File: src/rtl/seq_mult4_pkg.sv
// Shared definitions for the shift-and-add multiplier: state encoding,
// default operand width and the iteration-counter width helper.
package seq_mult4_pkg;

    localparam int DEFAULT_WIDTH = 4;

    typedef enum logic [1:0] {
        IDLE = 2'd0,
        RUN  = 2'd1,
        DONE = 2'd2
    } state_e;

    function automatic int count_width(input int width);
        return $clog2(width) + 1;
    endfunction

endpackage

File: src/rtl/seq_mult4_add_nbit.sv
// Purely combinational N-bit adder with carry in and carry out.
module add_nbit #(
    parameter int WIDTH = 4
) (
    input  logic [WIDTH-1:0] a,
    input  logic [WIDTH-1:0] b,
    input  logic             c_in,
    output logic [WIDTH-1:0] sum,
    output logic             c_out
);

    assign {c_out, sum} = {1'b0, a} + {1'b0, b} + {{WIDTH{1'b0}}, c_in};

endmodule

File: src/rtl/seq_mult4.sv
// Sequential unsigned shift-and-add multiplier: one partial product per clock,
// registered 2*WIDTH-bit result and a one-cycle done pulse.
module seq_mult4
    import seq_mult4_pkg::*;
#(
    parameter int WIDTH = DEFAULT_WIDTH
) (
    input  logic               clk,
    input  logic               rst,
    input  logic               start,
    input  logic [WIDTH-1:0]   a,
    input  logic [WIDTH-1:0]   b,
    output logic [2*WIDTH-1:0] product,
    output logic               busy,
    output logic               done
);

    localparam int CW = count_width(WIDTH);

    state_e             state_q;
    logic [WIDTH-1:0]   a_q;
    logic [2*WIDTH-1:0] p_q;
    logic [2*WIDTH-1:0] p_d;
    logic [2*WIDTH-1:0] product_q;
    logic [CW-1:0]      count_q;
    logic [WIDTH-1:0]   addend;
    logic [WIDTH-1:0]   sum;
    logic               c_out;

    assign addend = p_q[0] ? a_q : '0;

    add_nbit #(
        .WIDTH(WIDTH)
    ) u_add (
        .a    (p_q[2*WIDTH-1:WIDTH]),
        .b    (addend),
        .c_in (1'b0),
        .sum  (sum),
        .c_out(c_out)
    );

    // The adder carry lands in the MSB, so the accumulator can never overflow.
    assign p_d = {c_out, sum, p_q[WIDTH-1:1]};

    // NOTE: all state uses non-blocking assignments so every register samples
    // pre-edge values; reset is asynchronous and clears every register.
    always_ff @(posedge clk or posedge rst) begin
        if (rst) begin
            state_q   <= IDLE;
            a_q       <= '0;
            p_q       <= '0;
            count_q   <= '0;
            product_q <= '0;
        end else begin
            case (state_q)
                IDLE: begin
                    if (start) begin
                        a_q     <= a;
                        p_q     <= {{WIDTH{1'b0}}, b};
                        count_q <= '0;
                        state_q <= RUN;
                    end
                end
                RUN: begin
                    p_q     <= p_d;
                    count_q <= count_q + 1'b1;
                    if (count_q == CW'(WIDTH - 1)) begin
                        product_q <= p_d;
                        state_q   <= DONE;
                    end
                end
                DONE:    state_q <= IDLE;
                default: state_q <= IDLE;
            endcase
        end
    end

    assign product = product_q;
    assign busy    = (state_q != IDLE);
    assign done    = (state_q == DONE);

endmodule

File: config.mk
export PLATFORM = asap7
export DESIGN_NAME = seq_mult4
export DESIGN_NICKNAME = d
export VERILOG_FILES = /design/src/rtl/seq_mult4_pkg.sv /design/src/rtl/seq_mult4_add_nbit.sv /design/src/rtl/seq_mult4.sv
export SDC_FILE = /design/constraint.sdc
export NUM_CORES = 1
export LEC_CHECK = 0
export BUFFER_PORTS_ARGS = -buffer_cell BUFx3_ASAP7_75t_R
export CORE_MARGIN = 0.75
export CORE_UTILIZATION = 45
export CORNER = TC
export CTS_CLUSTER_DIAMETER = 20
export DETAILED_ROUTE_END_ITERATION = 7
export PLACE_DENSITY = 0.67
export SLEW_MARGIN = 20
export SYNTH_ARGS = -nofsm -noshare
export SYNTH_HDL_FRONTEND = slang
export SYNTH_SLANG_ARGS = --single-unit
File: constraint.sdc
# times in ps, capacitances in fF
create_clock -name clk -period 350 [get_ports clk]
set_input_delay 35 -clock clk [delete_from_list [all_inputs] [get_ports clk]]
set_output_delay 35 -clock clk [all_outputs]
set_load 2 [all_outputs]
# Yosys cells after proc, flatten, opt, wreduce, memory -nomap -nowiden
# Cells that the tools add are included.
[classes]
add_sub_neg = 2
eq_ne = 5
muxes = 8
reduce_logical = 7
[ops]
columns = ["operator", "count"]
rows = [
  ["$pmux W8 S2", 1],
  ["$mux W8", 1],
  ["$reduce_and A2 Y1", 4],
  ["$pmux W3 S2", 1],
  ["$add A4 B4 Y5", 1],
  ["$mux W2", 2],
  ["$mux W4", 1],
  ["$ne A2 B2 Y1 const B", 2],
  ["$pmux W2 S2", 1],
  ["$reduce_bool A2 Y1", 2],
  ["$add A3 B1 Y3 const B", 1],
  ["$eq A3 B2 Y1 const B", 1],
  ["$mux W3", 1],
  ["$eq A2 B1 Y1 const B", 1],
  ["$eq A2 B2 Y1 const B", 1],
  ["$logic_not A2 Y1", 1],
]
[totals]
input_bits = 11
wordCells = 27
ff_bits = 25
output_inout_bits = 10

# Depth between registers and ports, before layout
# Gate-level depths: netlist of the first run.
[logic_depth]
depth_word = 3
mapped_depth = 9
ltp_nobuf = 7

# Modules after synthesis
# From an unflattened synthesis of the first run, not the netlist that was laid out.
[hier_totals]
cells_unflattened = 132
area_unflattened_um2 = 19.114
[modules_own_cells]
columns = ["mod", "seq_area_each_um2", "cells_per_inst", "area_each_um2", "n_inst"]
rows = [
  ["seq_mult4", 9.477, 118, 17.321, 1],
  ["add_nbit", 0.000, 14, 1.793, 1],
]

# Worst setup path before layout of the first run
# No wires, ideal clock.
[synth_path]
path_kind = "reg2reg"
start = "register p_q[0]"
end = "register p_q[7]"
period_less_slack_ps = 296.8
setup_slack_ps = 53.2
arrival_time_ps = 268.6
stages_incl_launch_ff = 10
n_path_buf = 2
setup_time_ps = 28.3
required_ps = 321.7
cell_sequence = "DFFASRHQNx1 BUFx6f OR3x1 BUFx6f FAx1 INVx1 AO21x1 AO21x1 OA21x2 OAI22x1"
[synth_between]
elab_chain_cells = 3
[synth_lines]
columns = ["element", "line", "rtl"]
rows = [
  ["start: declaration", "seq_mult4.sv:22", "logic [2*WIDTH-1:0] p_q;"],
  ["start signal: assignment", "seq_mult4.sv:59", "p_q <= {{WIDTH{1'b0}}, b};"],
  ["start signal: assignment", "seq_mult4.sv:65", "p_q <= p_d;"],
  ["$mux W4", "seq_mult4.sv:30", "assign addend = p_q[0] ? a_q : '0;"],
  ["$add A4 B4 Y5", "seq_mult4_add_nbit.sv:12", "assign {c_out, sum} = {1'b0, a} + {1'b0, b} + {{WIDTH{1'b0}}, c_in};"],
  ["$pmux W8 S2", "seq_mult4.sv:55", "case (state_q)"],
]
# Every way passes these cells.
# A chain may end at the register's enable or synchronous reset.

# Worst setup path after layout of the first run
# Ends and elaborated chain as after synthesis.

==> results of run 1 <==
[kinds of logic after synthesis]
| kind of cell | share of synthesized area, % |
|---|---|
| AOI/OAI and AO/OA | 22.1 |
| xor gates and xnor gates | 3.36 |
| adders and majority gates | 1.75 |
| buffers and inverters | 7.55 |
| DFF | 49.6 |
| other | 0.229 |
| and+or+nand+nor | 15.4 |
[critical path, cell delays in order, from the launching register on]
cell,delay [ps]
DFFASRHQNx1,85
OR3x1,50
FAx1,57
INVx1,17
AO21x1,24
AO21x1,20
OA21x2,20
OAI22x1,15
[synth_stat cells (all sizes together) (2+ instances only)]
| library cell | n | area, um2 |
|---|---|---|
| INV | 17 | 0.758 |
| AOI21 | 6 | 0.700 |
| OAI21 | 4 | 0.467 |
| NOR2 | 2 | 0.175 |
| XOR2 | 2 | 0.321 |
| OAI22 | 3 | 0.437 |
| AND3 | 2 | 0.175 |
| BUF | 7 | 0.685 |
| OA211 | 4 | 0.467 |
| XNOR2 | 2 | 0.321 |
| DFFASRHQN | 25 | 9.48 |
| OR2 | 5 | 0.525 |
| AND2 | 4 | 0.350 |
| OA21 | 12 | 1.22 |
| NAND2 | 13 | 1.20 |
| AO21 | 6 | 0.525 |
| OR3 | 6 | 0.525 |
[registers in the layout, indices dropped and copies added, names as in the netlist]
register  count
product       8
state_q       2
a_q           4
p_q           8
count_q       3
[per-stage QoR]
step	cell area [um2]	total power [mW]	instances	util [%]
after floorplan	20.2	0.439	150	-
after global placement	22.7	0.476	211	56.5
after detailed placement	22.7	0.479	211	56.5
final	23.5	0.521	219	58.3
after CTS	23.5	0.525	219	58.3
after global routing	23.5	0.545	219	58.3
[cell usage in the layout, fill, tap and decap left out, types with 2 or more instances in the layout]
cell,count
AO21x1,6
OR3x1,6
NAND2x1,12
BUFx3,22
DFFASRHQNx1,25
TIEHIx1,25
AOI21x1,6
NOR2x1,2
INVx1,16
AND2x2,4
BUFx2,7
OAI22x1,3
AND3x1,2
OA211x2,4
OR2x2,2
XNOR2x2,2
OAI21x1,4
OR2x4,3
OA21x2,12
XOR2x2,2
[power groups by stage]
stage | clock [mW] | sequential [mW] | combinational [mW]
final | 0.0458 | 0.187 | 0.288
after global placement | 0 | 0.190 | 0.286
after floorplan | 0 | 0.181 | 0.258
after detailed placement | 0 | 0.191 | 0.289
after CTS | 0.0470 | 0.187 | 0.290
after global routing | 0.0499 | 0.191 | 0.305
[metal layers]
layer	track usage (%)	share of wire, %
M7	0	0
M3	12.1	50
M2	13.2	39
M6	0	0
M4	1.70	6.5
M5	3.11	4.8
[layout make-up]
type / count / area, um2
clock buffers: 4 / 0.423
fillers: 212 / 16.8
inverters: 17 / 0.758
multi-input cells: 76 / 8.15
flip-flops and latches: 25 / 9.48
well taps: 46 / 1.34
tie cells: 25 / 1.09
repair buffers: 26 / 2.22
[how the worst max path moves through the flow]
stage | end | slack (ps) | cells after the start
final | p_q[7] | 44 | 7
after global routing | p_q[7] | 35 | 7
after CTS | p_q[7] | 45 | 7
after detailed placement | p_q[7] | 44 | 7
after global placement | p_q[7] | 51 | 7
after floorplan | p_q[7] | 53 | 9
[timing repair]
item                                   CTS  global route
gates resized for setup                  0             0
endpoints found under the hold margin    4             0
hold buffers                             4             0
==> reports/metrics.yaml, run 1 <==
die_w_um: 8.02
grt_pass1_vias: 1178
setup_ws_ps: 43.9
seq_area_frac_synth_pct: 49.6
finClkSkew_ps: 4.93
m3_length_um: 145
yosysWarningCount: 1
start_util_pct: 47.5
cts.path.max_buffers: 2
grt_max_degree: 26
crit_type: "flop to flop"
cts_tree: "done"
dieHeight_um: 8.02
grtUsageTotal_pct: 6.15
routabilityCongestion: 0.510
reg2reg_to: "p_q[7]"
cts_made_buffers: 3
via_count: 1210
combPwrFrac_pct: 55.3
port-buffer-count: 20
place_ws_ps: 44.2
period_needed_ps: 306
swShare_pct: 38.4
wl_m2_um: 113
vias_per_cell: 5.53
ys_ff_latch: 25
dpl.hpwl_um: 226
ant_nets: 0
grt_overflow: 0
p_sw_mw: 0.200
end_kind: "flop"
setup_violations: 0
fin_crit_sh_pct: 87.5
max_freq_mhz: 3270
area_growth_pct: 22.7
leakage_nw: 14.9
synth_cell_type_count: 28
whs_path_depth: 3
hold_class: "input port to flop"
nets: 186
coreArea_um2: 40.2
synth_area_um2: 19.1
clockRootBuffer: "BUFx2"
drive_above_1_share_pct: 37.0
clock_latency_ps: 50
cp.required_ps: 385
postCtsSetupBuffers: 0
grt_pass1_wl_um: 514
dieArea_um2: 64.3
slew_viol_final: 0
relSlewSlack_pct: 35.5
n_antenna_cell: 0
synth_flop_cell: "DFFASRHQNx1"
dr.pass1.iters: 2
ir_drop_mv: 5.42
timing.critical_path.from: "p_q[0]"
async_flop_share_pct: 100
drv_cap: 0
whs_ps: 14.3
rows: 23
reg2reg_depth: 7
finalHoldViolCount: 0
crit_fanout: 5
tightest_slew_ps: 207
htree_levels: 1
syn_area_per_cell_um2: 0.152
rsz0062_at_grt: "false"
p_int_mw: 0.321
startpoint_type: "flop"
status: "complete, no violations"
crit_arrival_ps: 341
wl_m4_um: 19
dr.first_iter.drc_count: 15
wl_per_cell_um: 1.33
top_level_ports: 21
hold_path_end: "a_q[1]"
p_clk_share_pct: 8.8
hold_start: "a[1]"
path_clk_slew_ps: 42
wl_um: 292
ff2ff_setup_slack_ps: 44
rr_startpoint: "p_q[0]"
cts_sinks: 25
drcViolationCount: 0
fin_tns_setup_ps: 0
power.sequential.fraction_pct: 35.9
synth_cells: 126
power.density_nw_per_um2: 22200
(Power assumes the default switching activity.)
==> run 2: changes to the inputs <==
CORE_UTILIZATION = 57   (was 45)
PLACE_DENSITY = 0.81   (was 0.67)
SKIP_CTS_REPAIR_TIMING = 1   (was not set)
==> run 2 against run 1 <==
Clock-buffer cell count unchanged. Via count increased by 4.6%. Flip-flop and latch count unchanged. Clock power decreased by 22%. Sequential power about the same. Clock skew increased by 0.17 ps. First-iteration DRC count increased by 93%. Sequential share of layout area increased by 0.43 points. Design area decreased by 1.1%. Wire length increased by 2.7%. Global-route usage increased by 1.8 points. Critical endpoint unchanged. Largest cell class unchanged.
==> reports/metrics.yaml, run 2 (same netlist as run 1, synthesis figures left out) <==
ff2ff_setup_slack_ps: 49  # was 44 ps
hold_class: "input port to flop"  # unchanged
ir_drop_mv: 11.7  # was 5.42 mV
top_level_ports: 21  # unchanged
final_cell_mix: "25 x DFFASRHQNx1, 25 x TIEHIx1, 22 x BUFx3"  # unchanged
setup_violations: 0  # unchanged
fillCellCount: 184  # was 212
cp_slowest_cell: "DFFASRHQNx1"  # unchanged
dpl.hpwl_um: 240  # was 226 um
dr.first_iter.drc_count: 29  # was 15
whs_path_depth: 3  # unchanged
dieHeight_um: 7.29  # was 8.02 um
m3_length_um: 159  # was 145 um
nets: 186  # unchanged
crit_type: "flop to flop"  # unchanged
slowest_delay_ps: 78  # was 85 ps
hold_start: "a[3]"  # was a[1]
grt_max_degree: 26  # unchanged
grt_overflow: 0  # unchanged
startpoint_type: "flop"  # unchanged
vias_per_cell: 5.89  # was 5.53
start_util_pct: 58.3  # was 47.5%
finClkSkew_ps: 5.10  # was 4.93 ps
n_antenna_cell: 0  # unchanged
die_w_um: 7.29  # was 8.02 um
fin_crit_sh_pct: 85.9  # was 87.5%
cts_made_buffers: 3  # unchanged
post-route-util_pct: 70.9  # was 58.3%
slew_viol_final: 0  # unchanged
hold_path_end: "a_q[3]"  # was a_q[1]
via_count: 1266  # was 1210
path_cells: "OR3x1 > FAx1 > INVx1 > AO21x1 > AO21x1 > OA21x2 > OAI22x1"  # unchanged
clock_latency_ps: 50  # about the same
p_clk_share_pct: 7.0  # was 8.8%
clockRootBuffer: "BUFx2"  # unchanged
multi_input_area_um2: 8.15  # unchanged
routabilityCongestion: 0.485  # was 0.510
crit_fanout: 4  # was 5
swShare_pct: 39.3  # was 38.4%
end_kind: "flop"  # unchanged
p_int_mw: 0.312  # was 0.321 mW
drcViolationCount: 0  # unchanged
leakage_nw: 14.7  # was 14.9 nW
max_freq_mhz: 3330  # was 3270 MHz
path_common_cell: "AO21x1"  # unchanged
coreArea_um2: 32.8  # was 40.2 um2
cts_sinks: 25  # unchanged
wl_um: 300  # was 292 um
combPwrFrac_pct: 56.8  # was 55.3%
p_sw_mw: 0.202  # was 0.200 mW
reg2reg_to: "p_q[7]"  # unchanged
path_clk_slew_ps: 41  # was 42 ps
drive_above_1_share_pct: 37.0  # unchanged
grtUsageTotal_pct: 7.96  # was 6.15%
period_needed_ps: 301  # was 306 ps
rows: 21  # was 23
rsz0062_at_grt: "false"  # unchanged
setup_ws_ps: 49.3  # was 43.9 ps
grt_pass1_wl_um: 513  # was 514 um
ant_nets: 0  # unchanged
crit_arrival_ps: 331  # was 341 ps
grt_pass1_vias: 1213  # was 1178
power.density_nw_per_um2: 22100  # was 22200 nW/um2
place_ws_ps: 52.7  # was 44.2 ps
rr_startpoint: "a_q[0]"  # was p_q[0]
wl_m4_um: 24  # was 19 um
htree_levels: 1  # unchanged
cp_num_buf_inv: 1  # unchanged
postLayoutCellArea_um2: 23.2  # was 23.5 um2
cts.path.max_buffers: 2  # unchanged
power.sequential.fraction_pct: 36.2  # was 35.9%
cts_tree: "done"  # unchanged
placed_cell_area_um2: 22.6  # was 22.7 um2
seqCellArea_um2: 9.48  # unchanged
drv_cap: 0  # unchanged
finalHoldViolCount: 0  # unchanged
wl_m2_um: 103  # was 113 um
port-buffer-count: 20  # unchanged
fin_tns_setup_ps: 0  # unchanged
relSlewSlack_pct: 36.7  # was 35.5%
status: "complete, no violations"  # unchanged
reg2reg_depth: 7  # unchanged
cp.required_ps: 381  # was 385 ps
cp_top_family: "compound AO/OA/AOI/OAI gates"  # was flip-flops
dieArea_um2: 53.1  # was 64.3 um2
tightest_slew_ps: 203  # was 207 ps
dr.pass1.iters: 2  # unchanged
area_growth_pct: 21.4  # was 22.7%
wl_per_cell_um: 1.40  # was 1.33 um
## run 2: layer usage
layer  part of all wire [%]  vias up  GRT usage [%]
M7                        0        -              0
M3                       53       76           17.0
M6                        0        0              0
M1                        -      477              -
M5                      4.3        0           3.87
M4                      8.0       19           1.47
M2                       34      694           16.8
## run 2: worst max-delay path by stage
| stage | start | end | depth (start not counted) |
|---|---|---|---|
| floorplan | p_q[0] | p_q[7] | 9 |
| global placement | p_q[0] | p_q[7] | 8 |
| detailed placement | p_q[4] | p_q[7] | 7 |
| CTS | a_q[0] | p_q[7] | 7 |
| global route | a_q[0] | p_q[7] | 7 |
| finish | a_q[0] | p_q[7] | 7 |
## run 2: final cells by class
type | count | area share (%)
tie | 25 | 4.71
inverter | 17 | 3.27
multi-input combinational | 76 | 35.1
tap | 42 | 5.28
timing repair buffer | 26 | 9.55
clock buffer | 4 | 1.26
sequential | 25 | 40.8
## run 2: power groups by stage
stage / clock network [mW] / registers (mW) / logic [mW]
after global routing: 0.0385 / 0.189 / 0.308
after global placement: 0 / 0.187 / 0.287
after floorplan: 0 / 0.181 / 0.258
after CTS: 0.0364 / 0.186 / 0.293
after detailed placement: 0 / 0.189 / 0.292
final: 0.0359 / 0.186 / 0.292
## run 2: metrics by stage
| stage | std cells | hold WS (ps) | total power, mW |
|---|---|---|---|
| 2_1_floorplan | 150 | 45.7 | 0.439 |
| 3_3_place_gp | 207 | 60.9 | 0.474 |
| 3_5_place_dp | 207 | 61.1 | 0.481 |
| 4_1_cts | 211 | -2.90 | 0.515 |
| 5_1_grt | 215 | 12.4 | 0.535 |
| 6_report | 215 | 14.3 | 0.514 |
## run 2: tightest hold or removal path: stages
cell	delay, ps
BUFx2	15
BUFx3	16
OA21x2	22
==> run 3: changes to the inputs <==
==> constraint.sdc (replaced) <==
# times in ps, capacitances in fF
create_clock -name clk -period 350 [get_ports clk]
set_input_delay 70 -clock clk [delete_from_list [all_inputs] [get_ports clk]]
set_output_delay 70 -clock clk [all_outputs]
set_load 2 [all_outputs]
==> run 3 against run 2 <==
Global-route usage unchanged. Core utilization fell by 0.89 points. Wire length fell by 0.67%. Clock skew shrank 0.10 ps. Critical path type unchanged. Sequential share of layout area is 0.52 points higher. Via count fell by 1.4%. Design area decreased by 1.3%. Clock power about the same. Cell count fell by 1.9%. Maximum frequency is essentially flat.
==> reports/metrics.yaml, run 3 (same netlist as run 1, synthesis figures left out) <==
status: "complete, no violations"  # unchanged
top_level_ports: 21  # unchanged
ff2ff_setup_slack_ps: 49  # about the same
grt_pass1_vias: 1213  # unchanged
final_cell_mix: "25 x DFFASRHQNx1, 25 x TIEHIx1, 22 x BUFx3"  # unchanged
crit_fanout: 4  # unchanged
power_mw: 0.513  # was 0.514 mW
nets: 182  # was 186
setup_violations: 0  # unchanged
startpoint_type: "flop"  # unchanged
slew_viol_final: 0  # unchanged
path_common_cell: "AO21x1"  # unchanged
period_needed_ps: 301  # about the same
area_growth_pct: 19.9  # was 21.4%
cts_tree: "done"  # unchanged
port-buffer-count: 20  # unchanged
clockRootBuffer: "BUFx2"  # unchanged
crit_type: "flop to flop"  # unchanged
drv_cap: 0  # unchanged
leakage_nw: 14.4  # was 14.7 nW
rsz0062_at_grt: "false"  # unchanged
stdcell_count: 211  # was 215
dieArea_um2: 53.1  # unchanged
max_freq_mhz: 3320  # was 3330 MHz
tightest_slew_ps: 203  # about the same
routabilityCongestion: 0.485  # unchanged
vias_per_cell: 5.91  # was 5.89
dr.first_iter.drc_count: 27  # was 29
drcViolationCount: 0  # unchanged
start_util_pct: 58.3  # unchanged
clock_latency_ps: 50  # about the same
cp.required_ps: 381  # about the same
n_antenna_cell: 0  # unchanged
cts.path.max_buffers: 2  # unchanged
grt_pass1_wl_um: 513  # unchanged
wl_per_cell_um: 1.41  # was 1.40 um
drive_above_1_share_pct: 35.5  # was 37.0%
path_clk_slew_ps: 41  # about the same
wl_um: 298  # was 300 um
fin_tns_setup_ps: 0  # unchanged
dr.pass1.iters: 2  # unchanged
rows: 21  # unchanged
end_kind: "flop"  # unchanged
die_w_um: 7.29  # unchanged
crit_arrival_ps: 331  # about the same
cp_slowest_cell: "DFFASRHQNx1"  # unchanged
htree_levels: 1  # unchanged
ir_drop_mv: 11.6  # was 11.7 mV
finClkSkew_ps: 5.00  # was 5.10 ps
dieHeight_um: 7.29  # unchanged
grt_overflow: 0  # unchanged
dpl.hpwl_um: 240  # unchanged
grtUsageTotal_pct: 7.96  # unchanged
path_cells: "OR3x1 > FAx1 > INVx1 > AO21x1 > AO21x1 > OA21x2 > OAI22x1"  # unchanged
hold_class: "input port to flop"  # unchanged
ant_nets: 0  # unchanged
grt_max_degree: 26  # unchanged
power.density_nw_per_um2: 22400  # was 22100 nW/um2
slowest_delay_ps: 78  # about the same
coreArea_um2: 32.8  # unchanged
placedCellCount: 207  # unchanged
relSlewSlack_pct: 36.7  # unchanged
cts_sinks: 25  # unchanged
fillCellCount: 183  # was 184
cts_made_buffers: 3  # unchanged
fin_crit_sh_pct: 85.9  # about the same
via_count: 1248  # was 1266
finalHoldViolCount: 0  # unchanged
-- run 3: changes by cell type in the layout (fill, tap and decap cells not counted) --
cell   change
BUFx2      -4
-- run 3: metal layers --
metal / vias to the layer above / GRT usage [%] / wire [um]
M1: 469 / - / -
M2: 678 / 16.8 / 101
M3: 82 / 17.0 / 157
M4: 19 / 1.47 / 25
M5: 0 / 3.87 / 13
M6: 0 / 0 / 0
M7: - / 0 / 0
-- run 3: area by class of cell --
type,instances,area [um2],share of cell area (%)
repair buffers,22,1.92,8.40
multi-input cells,76,8.15,35.6
inverters,17,0.758,3.31
flip-flops and latches,25,9.48,41.3
clock buffers,4,0.292,1.27
tie cells,25,1.09,4.77
well taps,42,1.22,5.34
-- run 3: final timing paths --
check	from	to	cells past startpoint
worst max register to register	a_q[0]	p_q[7]	7
worst max-delay path	a_q[0]	p_q[7]	7
max in group asynchronous	rst	a_q[2]	2
min in group asynchronous	rst	product[6]	2
worst min-delay path	a[3]	a_q[3]	2
worst min register to register	p_q[2]	p_q[2]	1
-- run 3: critical path: cells and delay by family, from the launching register on --
kind	cells	cell delay, ps
AOI/OAI and AO/OA	4	79
DFF	1	78
adders and majority gates	1	58
and+or+nand+nor	1	48
buffers and inverters	1	18
-- run 3: power by group --
| part | internal, mW | switching (mW) | total, mW |
|---|---|---|---|
| clock | 0.0117 | 0.0241 | 0.0358 |
| combinational | 0.152 | 0.139 | 0.291 |
| sequential | 0.147 | 0.0386 | 0.186 |
-- run 3: stage by stage --
step	hold WS [ps]	util (%)	setup WS (ps)	instance area, um2
after CTS	32.1	70.0	50.5	22.9
after floorplan	60.8	-	53.2	20.2
after detailed placement	64.2	69.1	52.7	22.6
final	32.3	70.0	49.2	22.9
after global placement	63.9	69.1	61.7	22.6
after global routing	29.2	70.0	37.0	22.9
